[config.mk]
export PLATFORM = ihp-sg13g2
export DESIGN_NAME = keypad_scanner
export DESIGN_NICKNAME = d
export VERILOG_FILES = /design/src/rtl/keypad_scanner.sv
export SDC_FILE = /design/constraint.sdc
export NUM_CORES = 1
export LEC_CHECK = 0
export ABC_AREA = 1
export BUFFER_PORTS_ARGS = -buffer_cell sg13g2_buf_2
export CAP_MARGIN = 20
export CORE_MARGIN = 18
export CORE_UTILIZATION = 50
export DETAILED_ROUTE_END_ITERATION = 10
export PLACE_DENSITY = 0.7
export SETUP_SLACK_MARGIN = 0.4
export SLEW_MARGIN = 20
export SYNTH_ARGS = -nofsm -noshare
export SYNTH_HDL_FRONTEND = slang
export SYNTH_SLANG_ARGS = --single-unit
[constraint.sdc]
create_clock -name clock -period 4.6 [get_ports clock]
set_clock_uncertainty 0.2 [all_clocks]
set_input_delay 0.69 -clock clock [delete_from_list [all_inputs] [get_ports clock]]
set_output_delay 0.69 -clock clock [all_outputs]
set_load 0.05 [all_outputs]
[src/rtl/keypad_scanner.sv]
// 4x4 matrix keypad scanner: drives one column low at a time, debounces a single
// pressed key and emits a one-cycle {1, col, row} event code per accepted press.
module keypad_scanner #(
  parameter int SCAN_DIV     = 50000,
  parameter int DEBOUNCE_CNT = 20
) (
  input  logic       clock,
  input  logic       reset,
  input  logic [3:0] rows,
  output logic [3:0] columns,
  output logic [4:0] value
);

  localparam int TICK_W = (SCAN_DIV > 1) ? $clog2(SCAN_DIV) : 1;
  localparam int DEB_W  = (DEBOUNCE_CNT > 1) ? $clog2(DEBOUNCE_CNT + 1) : 1;
  localparam logic [TICK_W-1:0] TICK_LAST = TICK_W'(SCAN_DIV - 1);
  localparam logic [DEB_W-1:0]  DEB_LAST  = DEB_W'(DEBOUNCE_CNT - 1);

  typedef enum logic [1:0] {
    SCAN    = 2'd0,
    CONFIRM = 2'd1,
    HELD    = 2'd2
  } state_t;

  // True when exactly one active-low row line is asserted.
  function automatic logic is_single(input logic [3:0] r);
    int zeros;
    zeros = 0;
    for (int i = 0; i < 4; i++) begin
      if (r[i] == 1'b0) begin
        zeros = zeros + 1;
      end else begin
        zeros = zeros;
      end
    end
    return (zeros == 1);
  endfunction

  function automatic logic [1:0] low_index(input logic [3:0] r);
    logic [1:0] idx;
    case (r)
      4'b1110: idx = 2'd0;
      4'b1101: idx = 2'd1;
      4'b1011: idx = 2'd2;
      4'b0111: idx = 2'd3;
      default: idx = 2'd0;
    endcase
    return idx;
  endfunction

  logic [3:0]        sync1_r, sync2_r;
  logic [TICK_W-1:0] tick_cnt_r;
  logic              tick_s;

  state_t            state_r, state_next_s;
  logic [1:0]        col_idx_r, col_idx_next_s;
  logic [1:0]        latch_col_r, latch_col_next_s;
  logic [1:0]        latch_row_r, latch_row_next_s;
  logic [DEB_W-1:0]  press_cnt_r, press_cnt_next_s;
  logic [DEB_W-1:0]  rel_cnt_r, rel_cnt_next_s;
  logic [4:0]        value_r, value_next_s;
  logic [3:0]        columns_r;
  logic              single_s;
  logic [1:0]        row_idx_s;

  assign tick_s    = (tick_cnt_r == TICK_LAST);
  assign single_s  = is_single(sync2_r);
  assign row_idx_s = low_index(sync2_r);
  assign columns   = columns_r;
  assign value     = value_r;

  // Row synchronizer and scan-rate tick divider.
  always_ff @(posedge clock or posedge reset) begin
    if (reset) begin
      sync1_r    <= 4'b1111;
      sync2_r    <= 4'b1111;
      tick_cnt_r <= '0;
    end else begin
      sync1_r    <= rows;
      sync2_r    <= sync1_r;
      tick_cnt_r <= tick_s ? '0 : tick_cnt_r + TICK_W'(1);
    end
  end

  // Scan / debounce state register; columns track the next column index.
  always_ff @(posedge clock or posedge reset) begin
    if (reset) begin
      state_r     <= SCAN;
      col_idx_r   <= 2'd0;
      latch_col_r <= 2'd0;
      latch_row_r <= 2'd0;
      press_cnt_r <= '0;
      rel_cnt_r   <= '0;
      value_r     <= 5'b00000;
      columns_r   <= 4'b1110;
    end else begin
      state_r     <= state_next_s;
      col_idx_r   <= col_idx_next_s;
      latch_col_r <= latch_col_next_s;
      latch_row_r <= latch_row_next_s;
      press_cnt_r <= press_cnt_next_s;
      rel_cnt_r   <= rel_cnt_next_s;
      value_r     <= value_next_s;
      columns_r   <= ~(4'b0001 << col_idx_next_s);
    end
  end

  // Next-state logic; everything only moves on a tick, value pulses for one cycle.
  always_comb begin
    state_next_s     = state_r;
    col_idx_next_s   = col_idx_r;
    latch_col_next_s = latch_col_r;
    latch_row_next_s = latch_row_r;
    press_cnt_next_s = press_cnt_r;
    rel_cnt_next_s   = rel_cnt_r;
    value_next_s     = 5'b00000;
    if (tick_s) begin
      case (state_r)
        SCAN: begin
          if (single_s) begin
            latch_col_next_s = col_idx_r;
            latch_row_next_s = row_idx_s;
            press_cnt_next_s = DEB_W'(1);
            state_next_s     = CONFIRM;
          end else begin
            col_idx_next_s = col_idx_r + 2'd1;
          end
        end
        CONFIRM: begin
          if (single_s && (row_idx_s == latch_row_r)) begin
            if (press_cnt_r >= DEB_LAST) begin
              value_next_s     = {1'b1, latch_col_r, latch_row_r};
              press_cnt_next_s = '0;
              rel_cnt_next_s   = '0;
              state_next_s     = HELD;
            end else begin
              press_cnt_next_s = press_cnt_r + DEB_W'(1);
            end
          end else begin
            press_cnt_next_s = '0;
            col_idx_next_s   = col_idx_r + 2'd1;
            state_next_s     = SCAN;
          end
        end
        HELD: begin
          // Only the latched row matters here; other keys are ignored.
          if (sync2_r[latch_row_r]) begin
            if (rel_cnt_r >= DEB_LAST) begin
              rel_cnt_next_s = '0;
              col_idx_next_s = col_idx_r + 2'd1;
              state_next_s   = SCAN;
            end else begin
              rel_cnt_next_s = rel_cnt_r + DEB_W'(1);
            end
          end else begin
            rel_cnt_next_s = '0;
          end
        end
        default: begin
          state_next_s     = SCAN;
          col_idx_next_s   = 2'd0;
          press_cnt_next_s = '0;
          rel_cnt_next_s   = '0;
        end
      endcase
    end else begin
      value_next_s = 5'b00000;
    end
  end

endmodule

==> results of run 1 <==
==> timing repair <==
action                                 CTS  global route
hold buffers                             3             0
endpoints found under the hold margin    3             0
setup buffers                            0             0
==> cell type report <==
cell class	instances	share of cell area
flip-flops and latches	51	0.549
clock inverters	5	0.00598
clock buffers	9	0.0287
repair buffers	25	0.0514
multi-input cells	152	0.305
inverters	50	0.0598
==> worst min path at each step <==
stage	start	end	slack, ns	cells after the start
after detailed placement	sync1_r[1]$_DFF_PP1_	sync2_r[1]$_DFF_PP1_	-0.02	0
after floorplan	sync1_r[0]$_DFF_PP1_	sync2_r[0]$_DFF_PP1_	-0.02	0
after global routing	sync1_r[0]$_DFF_PP1_	sync2_r[0]$_DFF_PP1_	0.005	0
after global placement	sync1_r[0]$_DFF_PP1_	sync2_r[0]$_DFF_PP1_	-0.02	0
final	sync1_r[0]$_DFF_PP1_	sync2_r[0]$_DFF_PP1_	0.0006	0
after CTS	sync1_r[0]$_DFF_PP1_	sync2_r[0]$_DFF_PP1_	0.0002	0
==> power by group through the flow <==
stage	sequential [mW]	clock, mW	combinational, mW
floorplan	0.604	0	0.00881
global placement	0.604	0	0.0137
detailed placement	0.604	0	0.0139
CTS	0.595	0.175	0.0155
global route	0.595	0.192	0.0172
finish	0.596	0.168	0.0154
==> metal layers <==
layer / wire length (µm) / share of wire
Metal3: 2600 / 0.48
Metal2: 2840 / 0.52
Metal4: 36 / 0.0066
Metal5: 0 / 0
==> sequential cells by signal (all words and copies together) (netlist names) <==
signal	cells
columns	4
col_idx_r	2
latch_row_r	2
rel_cnt_r	5
state_r	2
sync1_r	4
latch_col_r	2
sync2_r	4
tick_cnt_r	16
value	5
press_cnt_r	5
==> Yosys cell counts <==
library cell and instances:
buf_1 1, nor2b_1 7, nor2_1 24, dfrbpq_1 51, a21oi_1 17, a22oi_1 4
xnor2_1 6, nand2b_2 1, a21o_1 2, nand4_1 7, nand2_2 2, o21ai_1 12
and2_1 2, nor3_2 3, nor4_1 1, mux2_1 1, nand2b_1 2, xor2_1 2
inv_1 50, nand2_1 34, nor3_1 10, nand3_1 14, nor2b_2 1
==> kinds of logic (layout without fill, tap and decap cells) <==
logic type | after synthesis | after routing
xor+xnor | 8 | 8
mux | 1 | 1
flops | 51 | 51
simple gates | 108 | 108
compound gates | 35 | 35
buf+inv | 51 | 89
==> critical path: cells and delay by family, from the launching register on <==
family | cells | cell delay [ns]
AOI/OAI and AO/OA | 1 | 0.06
DFF | 1 | 0.22
buffers and inverters | 1 | 0.06
and+or+nand+nor | 6 | 1.19
==> results.md, run 1 <==
- Status: finished clean
- Critical R2R Capture: press_cnt_r[4]$_DFFE_PP0P_
- Total core area: 7890 µm²
- Max H-tree Level: 3
- Critical path class: reg -> reg
- Final Hold Vio Count: 0
- Final TNS setup: 0 ns
- Die span in y: 127 µm
- Footprint of the multi-input gates: 1390 µm²
- FF/Latch Area: 2500 µm²
- Design Area, Final: 4550 µm²
- Total Nets Final: 295
- #FFs+latches synth: 51
- Wire per inst: 18.8 µm
- Root Driver: buf_4
- Switching power share of the total: 0.133
- Logic pwr share: 0.020
- Clk Latency, worst-skew pair: 0.23 ns
- Syn_nets: 260
- Crit. End Element: flop
- Fraction of layout cells with a size suffix above 1: 0.103
- Placed inst area: 4350 µm²
- Slowest stage cell, crit path: nor3_1
- Wire length of the first global-routing pass: 9420 µm
- Crit path from: tick_cnt_r[0]$_DFF_PP0_
- Initial cell density of the core: 0.528
- Placer Congestion: 0.477
- Crit Path Max Fanout: 7
- Post-synthesis mux area share: 0.00435
- Die X: 127 µm
- R2R setup slack: 2.74 ns
- Via count: 1636
- Row cnt: 23
- Area Overhead vs Synth: 9.23%
- Setup violations, final: 0
- Final core utilization: 0.577
- Flop pwr share: 0.764
- DRC viols: 0
- Tcrit/Tclk final: 0.404
- RSZ-0062 raised after global routing: false
- Worst Setup Start Kind: flop
- Synth Warn #: 1
- GR Util Metal2: 0.127
- Reg2reg start: tick_cnt_r[0]$_DFF_PP0_
- XOR/XNOR Fraction of Synth Area: 0.0279
- DIE AREA: 16200 µm²
- Vias per cell: 5.60
- Max-fanout violation count: 0
- Leakage: 225 nW
- Worst VDD drop: 1360 µV
- Post-DP HPWL: 4210 µm
- Slew @ Worst Pin: 0.315 ns
- Final setup margin: 2.74 ns
- Switching Power: 0.104 mW
- CTS tree: built
- Vias in the first global route: 1745
- Fillers: 439
- Worst hold path class: reg -> reg
- Final slew viol count: 0
- Non-Filler Instances: 292
- Initial antenna violation count: 0
- Max stage delay on crit path: 0.32 ns
- Power Total: 0.780 mW
- DP Worst Slack: 2.64 ns
- Simple-Gate Fraction of Synth Area: 0.222
- WL final: 5480 µm
- DR pass1 iterations: 4
- CTS sink count: 51
- Commonest non-fill, non-tap cell in the layout: inv_1
- Largest net degree at the start of global routing: 9
- Grt Metal4 use: 0
- Clock power share: 0.216
- Worst path arrival time: 1.77 ns
- Max-cap violations: 0
- Main combinational cell family by area after synthesis: simple AND/OR/NAND/NOR gates
- Largest cells by area after synthesis: dfrbpq_1 (60%), inv_1 (6.5%), nand2_1 (5.9%)
- Initial detailed-routing violation count: 99
- Cells after Synth: 254
- Dpl cells: 275
- Post-synth top area cell: dfrbpq_1
- Share of the synthesized area in the top cell type: 0.599
- TritonCTS buffer count: 9
- Routed Antenna Nets: 0
- Antenna diode count: 0
- CTS max path bufs: 2
- Mean area per synthesized cell: 16.4 µm²
- Metal3 Track Usage GR: 0.0886
- Reg2Reg Depth: 8
- Yosys cell types: 23
- IO buf count: 14
- Crit path cell chain: nand2_2 > nor3_2 > nand3_1 > nor3_1 > nand3_1 > nor3_1 > inv_1 > a21oi_1
- Pint: 0.676 mW
- Worst Path Required: 4.51 ns
- Max Fclk: 539 MHz
- GR Util All Layers: 0.0528
- Sequential element share of the synthesized area: 0.599
- Well Taps: 0
- Most frequent cells in the layout: inv_1 (55), dfrbpq_1 (51), nand2_1 (34)
- Complex-gate fraction of the synthesized area: 0.0796
- Clk pin slew, worst setup/hold paths: 0.05 ns
- # IOs: 15
- Min Hold Slack: 0.000600 ns
- Congestion Overflow GR: 0
- Pwr per Cell Area: 171 nW/µm²
- Most used routing layer: Metal2
- Final Critical Period: 1.86 ns
- Slew HR: 0.874
- Post_cts resized: 0
- Post-synthesis cell area: 4170 µm²
- Critical Path Sink: press_cnt_r[4]$_DFFE_PP0P_
(Power assumes the default switching activity.)
==> run 2: changes to the inputs <==
Settings changed: PLACE_DENSITY 0.7 to 0.73.
Clock period 4.6 ns to 1.62 ns, I/O delays scaled along.
==> results.md, run 2 (same netlist as run 1, synthesis figures left out) <==
- Status: finished with violations
- Failing checks: setup timing
- Max H-tree Level: 3 (unchanged)
- Die X: 127 µm (unchanged)
- Crit. End Element: flop
- Final setup margin: -0.0182 ns (-2.76 ns)
- TritonCTS buffer count: 9 (unchanged)
- Routed Antenna Nets: 0 (unchanged)
- CTS max path bufs: 2 (unchanged)
- Initial cell density of the core: 0.528 (unchanged)
- RSZ-0062 raised after global routing: true
- Worst path most repeated cell: nor3_2
- Crit Path Max Fanout: 4 (-3)
- R2R setup slack: -0.02 ns (-2.76 ns)
- Leakage: 186 nW (-17%)
- Clk pin slew, worst setup/hold paths: 0.05 ns (about the same)
- # IOs: 15 (unchanged)
- WL final: 6980 µm (+27%)
- Slew @ Worst Pin: 0.212 ns (-0.103 ns)
- Worst path arrival time: 1.55 ns (-0.22 ns)
- Max-cap violations: 0 (unchanged)
- Fillers: 341 (-22%)
- Post-DP HPWL: 4100 µm (-2.6%)
- Row cnt: 23 (unchanged)
- Final Critical Period: 1.64 ns (-0.218 ns)
- Crit path cell chain: nand2_2 > nor3_2 > nand4_1 > nor3_2 > nand4_1 > nor3_2 > nand2_2 > nand2b_2 > nor2b_2
- Placed inst area: 4460 µm² (+2.7%)
- Most frequent cells in the layout: buf_1 (65), inv_1 (40), dfrbpq_1 (37)
- Worst hold path class: in -> async
- Max stage delay on crit path: 0.21 ns (-0.11 ns)
- GR Util All Layers: 0.0598 (+0.00703)
- Slowest stage cell, crit path: nand4_1
- Max reg flops: 16 (unchanged)
- Congestion Overflow GR: 0 (unchanged)
- Footprint of the multi-input gates: 1560 µm² (+13%)
- Die span in y: 127 µm (unchanged)
- Vias per cell: 5.48 (-2.2%)
- Final core utilization: 0.706 (+0.128)
- Worst Path Required: 1.53 ns (-2.98 ns)
- Final Hold Vio Count: 0 (unchanged)
- Root Driver: buf_4
- Pwr per Cell Area: 406 nW/µm² (+140%)
- Fraction of layout cells with a size suffix above 1: 0.309 (+0.206)
- IO buf count: 14 (unchanged)
- Vias in the first global route: 1967 (+13%)
- CTS tree: built
- Largest net degree at the start of global routing: 9 (unchanged)
- Wire length of the first global-routing pass: 10900 µm (+16%)
- Setup violations, final: 1 (+1)
- FF/Latch Area: 2520 µm² (+1.0%)
- Worst Setup Start Kind: flop
- Total core area: 7890 µm² (unchanged)
- Antenna diode count: 0 (unchanged)
- Initial antenna violation count: 0 (unchanged)
- Critical path class: reg -> reg
- Design Area, Final: 5560 µm² (+22%)
- Commonest non-fill, non-tap cell in the layout: buf_1
- Largest Register: tick_cnt_r
- Max Fclk: 610 MHz (+13%)
- Placer Congestion: 0.482 (+1.0%)
- Slew HR: 0.916 (+0.0412)
- DR pass1 iterations: 4 (unchanged)
- Initial detailed-routing violation count: 95 (-4.0%)
- CTS sink count: 51 (unchanged)
- DIE AREA: 16200 µm² (unchanged)
- Worst VDD drop: 6050 µV (+350%)
- Final slew viol count: 0 (unchanged)
- Wire per inst: 18.8 µm (about the same)
- Via count: 2038 (+25%)
- Total Nets Final: 373 (+26%)
- DRC viols: 0 (unchanged)
- Tcrit/Tclk final: 1.01 (+0.608)
- Area Overhead vs Synth: 33.5%
- Well Taps: 0 (unchanged)
- Max-fanout violation count: 0 (unchanged)
- Clk Latency, worst-skew pair: 0.24 ns (about the same)
[run 2: cell count changes in the layout (fill, tap and decap cells not counted), sizes merged]
cell and change:
buf +75, dlygate4sd3 +5
[run 2: worst paths after layout]
check | startpoint | to | depth (start not counted)
max | tick_cnt_r[1]$_DFF_PP0_ | tick_cnt_r[15]$_DFF_PP0_ | 9
min | reset | sync1_r[2]$_DFF_PP1_ | 2
max reg2reg | tick_cnt_r[1]$_DFF_PP0_ | tick_cnt_r[15]$_DFF_PP0_ | 9
min reg2reg | latch_col_r[0]$_DFFE_PP0P_ | value[2]$_DFF_PP0_ | 1
max in group asynchronous | reset | press_cnt_r[3]$_DFFE_PP0P_ | 4
min in group clock | latch_col_r[0]$_DFFE_PP0P_ | value[2]$_DFF_PP0_ | 1
[run 2: power by group]
| group | internal (mW) | switching, mW |
|---|---|---|
| registers | 1.69 | 0.00404 |
| logic | 0.0284 | 0.0336 |
| clock network | 0.228 | 0.272 |
| total | 1.95 | 0.310 |
[run 2: cell type report]
| type | count | share of cell area |
|---|---|---|
| multi-input combinational | 152 | 0.281 |
| inverter | 50 | 0.0571 |
| sequential | 51 | 0.454 |
| clock inverter | 5 | 0.00489 |
| timing repair buffer | 103 | 0.177 |
| clock buffer | 11 | 0.0261 |
[run 2: metrics by stage]
| step | std cells | power [mW] | hold WS (ns) | worst slack (ns) | setup TNS [ns] |
|---|---|---|---|---|---|
| after global routing | 372 | 2.33 | 0.0445 | -0.132 | -0.756 |
| after detailed placement | 282 | 1.76 | -0.0158 | 0.0554 | 0 |
| after floorplan | 254 | 1.74 | -0.0164 | 0.0371 | 0 |
| after CTS | 352 | 2.27 | 0.0442 | 0.137 | 0 |
| after global placement | 282 | 1.76 | -0.0161 | 0.0862 | 0 |
| final | 372 | 2.26 | 0.0489 | -0.0182 | -0.0182 |
[run 2: critical path: cells and delay by family, from the launching register on]
kind             cells  cell delay, ns
DFF                  1            0.20
and+or+nand+nor      9            1.13
[run 2: per-layer routing]
layer	GRT usage	part of all wire	vias to the layer above	wire length [µm]
Metal3	0.0912	0.41	38	2890
Metal1	-	-	1088	-
Metal4	0.000590	0.028	0	193
Metal2	0.155	0.56	912	3900
Metal5	0	0	-	0
[run 2: timing repair]
item	4_1_cts	5_1_grt
hold buffers	8	0
gates cloned	0	0
setup endpoints to repair	37	37
endpoints found under the hold margin	8	0
pin swaps	21	24
resized for setup	35	36
setup buffers	46	20
==> run 3: changes to the inputs <==
Settings changed: CORE_UTILIZATION 50 to 30, PLACE_DENSITY 0.73 to not set.
==> results.md, run 3 (same netlist as run 1, synthesis figures left out) <==
- Status: finished clean
- Clock power share: 0.219 (-0.002)
- Clk Latency, worst-skew pair: 0.23 ns (about the same)
- Commonest non-fill, non-tap cell in the layout: buf_1
- Dpl cells: 283 (+0.35%)
- Worst hold path class: reg -> reg
- Placed inst area: 4470 µm² (+0.12%)
- Well Taps: 0 (unchanged)
- Final slew viol count: 0 (unchanged)
- Clk pin slew, worst setup/hold paths: 0.05 ns (about the same)
- Fraction of layout cells with a size suffix above 1: 0.331 (+0.0214)
- Most frequent cells in the layout: buf_1 (50), inv_1 (40), dfrbpq_1 (37)
- Reg2reg start: tick_cnt_r[0]$_DFF_PP0_
- Largest Register: tick_cnt_r
- Worst Path Required: 1.54 ns (about the same)
- Largest net degree at the start of global routing: 9 (unchanged)
- Vias per cell: 5.30 (-3.3%)
- R2R setup slack: 0.07 ns (+0.09 ns)
- Final Critical Period: 1.55 ns (-0.0860 ns)
- Total Nets Final: 355 (-4.8%)
- Die X: 154 µm (+21%)
- Via count: 1876 (-7.9%)
- TritonCTS buffer count: 9 (unchanged)
- IO buf count: 14 (unchanged)
- Crit. End Element: flop
- Area Overhead vs Synth: 29.1%
- # IOs: 15 (unchanged)
- Pwr per Cell Area: 418 nW/µm² (+2.8%)
- Non-Filler Instances: 354 (-4.8%)
- Logic pwr share: 0.026 (about the same)
- Flop pwr share: 0.755 (+0.004)
- Slew @ Worst Pin: 0.227 ns (+0.0156 ns)
- Setup violations, final: 0 (-1)
- Vias in the first global route: 1913 (-2.7%)
- DRC viols: 0 (unchanged)
- DR pass1 iterations: 4 (unchanged)
- Max H-tree Level: 3 (unchanged)
- Congestion Overflow GR: 0 (unchanged)
- Max-fanout violation count: 0 (unchanged)
- Placer Congestion: 0.471 (-2.3%)
- Worst path arrival time: 1.47 ns (-0.08 ns)
- Routed Antenna Nets: 0 (unchanged)
- Antenna diode count: 0 (unchanged)
- Crit path from: tick_cnt_r[0]$_DFF_PP0_
- Initial detailed-routing violation count: 83 (-13%)
- Switching power share of the total: 0.134 (-0.00354)
- RSZ-0062 raised after global routing: true
- Total core area: 13300 µm² (+69%)
- Critical Path Sink: tick_cnt_r[15]$_DFF_PP0_
- Tcrit/Tclk final: 0.958 (-0.0531)
- Critical R2R Capture: tick_cnt_r[15]$_DFF_PP0_
- Slew HR: 0.909 (-0.00621)
- Worst VDD drop: 7240 µV (+20%)
- Leakage: 527 nW (+180%)
- Row cnt: 30 (+30%)
- Root Driver: buf_4
- Die span in y: 154 µm (+21%)
- Wire length of the first global-routing pass: 10600 µm (-2.3%)
- GR Util All Layers: 0.0389 (-0.0209)
- Max Fclk: 644 MHz (+5.5%)
- Reg2Reg Depth: 9 (unchanged)
- Design Area, Final: 5380 µm² (-3.3%)
- Switching Power: 0.300 mW (-3.2%)
- Max-cap violations: 0 (unchanged)
- CTS sink count: 51 (unchanged)
- Wire per inst: 18.6 µm (-0.97%)
- Critical path class: reg -> reg
- Pint: 1.95 mW (-0.21%)
- Worst Setup Start Kind: flop
- CTS tree: built
- Crit Path Max Fanout: 3 (-1)
- WL final: 6580 µm (-5.8%)
- Max reg flops: 16 (unchanged)
- DIE AREA: 23700 µm² (+46%)
- CTS max path bufs: 2 (unchanged)
- Initial antenna violation count: 0 (unchanged)
- Initial cell density of the core: 0.313 (-0.216)
- Final Hold Vio Count: 0 (unchanged)
- Post-DP HPWL: 4370 µm (+6.6%)
run 3: how the worst min path moves through the flow:
stage / start / endpoint / slack, ns / cells past startpoint
after floorplan: sync1_r[1]$_DFF_PP1_ / sync2_r[1]$_DFF_PP1_ / -0.02 / 0
after global placement: sync1_r[3]$_DFF_PP1_ / sync2_r[3]$_DFF_PP1_ / -0.02 / 0
after detailed placement: sync1_r[2]$_DFF_PP1_ / sync2_r[2]$_DFF_PP1_ / -0.02 / 0
after CTS: sync1_r[1]$_DFF_PP1_ / sync2_r[1]$_DFF_PP1_ / 0.003 / 0
after global routing: sync1_r[0]$_DFF_PP1_ / sync2_r[0]$_DFF_PP1_ / 0.009 / 0
final: sync1_r[1]$_DFF_PP1_ / sync2_r[1]$_DFF_PP1_ / 0.0001 / 0
run 3: critical path, stage by stage, from the launching register on:
cell      delay (ns)
dfrbpq_2        0.20
nand2_2         0.06
nor3_2          0.11
nand4_1         0.18
nor3_2          0.14
nand4_1         0.18
nor3_2          0.17
nand2_2         0.09
nand2b_2        0.04
nor2b_2         0.09
run 3: per-layer routing:
metal,track usage,wire (µm),vias to the layer above,share of wire
Metal1,-,-,1055,-
Metal2,0.0954,3630,781,0.55
Metal3,0.0638,2830,40,0.43
Metal4,0,118,0,0.018
Metal5,0,0,-,0
run 3: power by group through the flow:
stage	registers [mW]	clock network (mW)	logic [mW]
floorplan	1.72	0	0.0258
global placement	1.72	0	0.0406
detailed placement	1.72	0	0.0412
CTS	1.70	0.511	0.0571
global route	1.69	0.559	0.0644
finish	1.70	0.491	0.0581
run 3: cell type report:
| class | count | area (µm²) |
|---|---|---|
| fill | 820 | 7960 |
| clock buffer | 11 | 145 |
| multi-input combinational | 152 | 1580 |
| inverter | 50 | 307 |
| sequential | 51 | 2520 |
| clock inverter | 5 | 27.2 |
| timing repair buffer | 85 | 800 |
run 3: through the flow:
stage / hold slack, ns / worst slack [ns] / power [mW] / util / TNS (ns)
2_1_floorplan: -0.0164 / 0.0371 / 1.74 / - / 0
3_3_place_gp: -0.0162 / 0.0413 / 1.76 / 0.335 / 0
3_5_place_dp: -0.0158 / 0.000155 / 1.76 / 0.335 / 0
4_1_cts: 0.00279 / 0.143 / 2.26 / 0.386 / 0
5_1_grt: 0.00934 / -0.0188 / 2.32 / 0.403 / -0.0449
6_report: 0.000121 / 0.0678 / 2.25 / 0.403 / 0
run 3: what timing repair did:
action	in CTS	in global routing
setup buffers	36	14
resized for setup	44	27
endpoints found under the setup margin	37	38
hold buffers	5	0
pin swaps	17	18
gates cloned	0	0
endpoints found under the hold margin	5	0
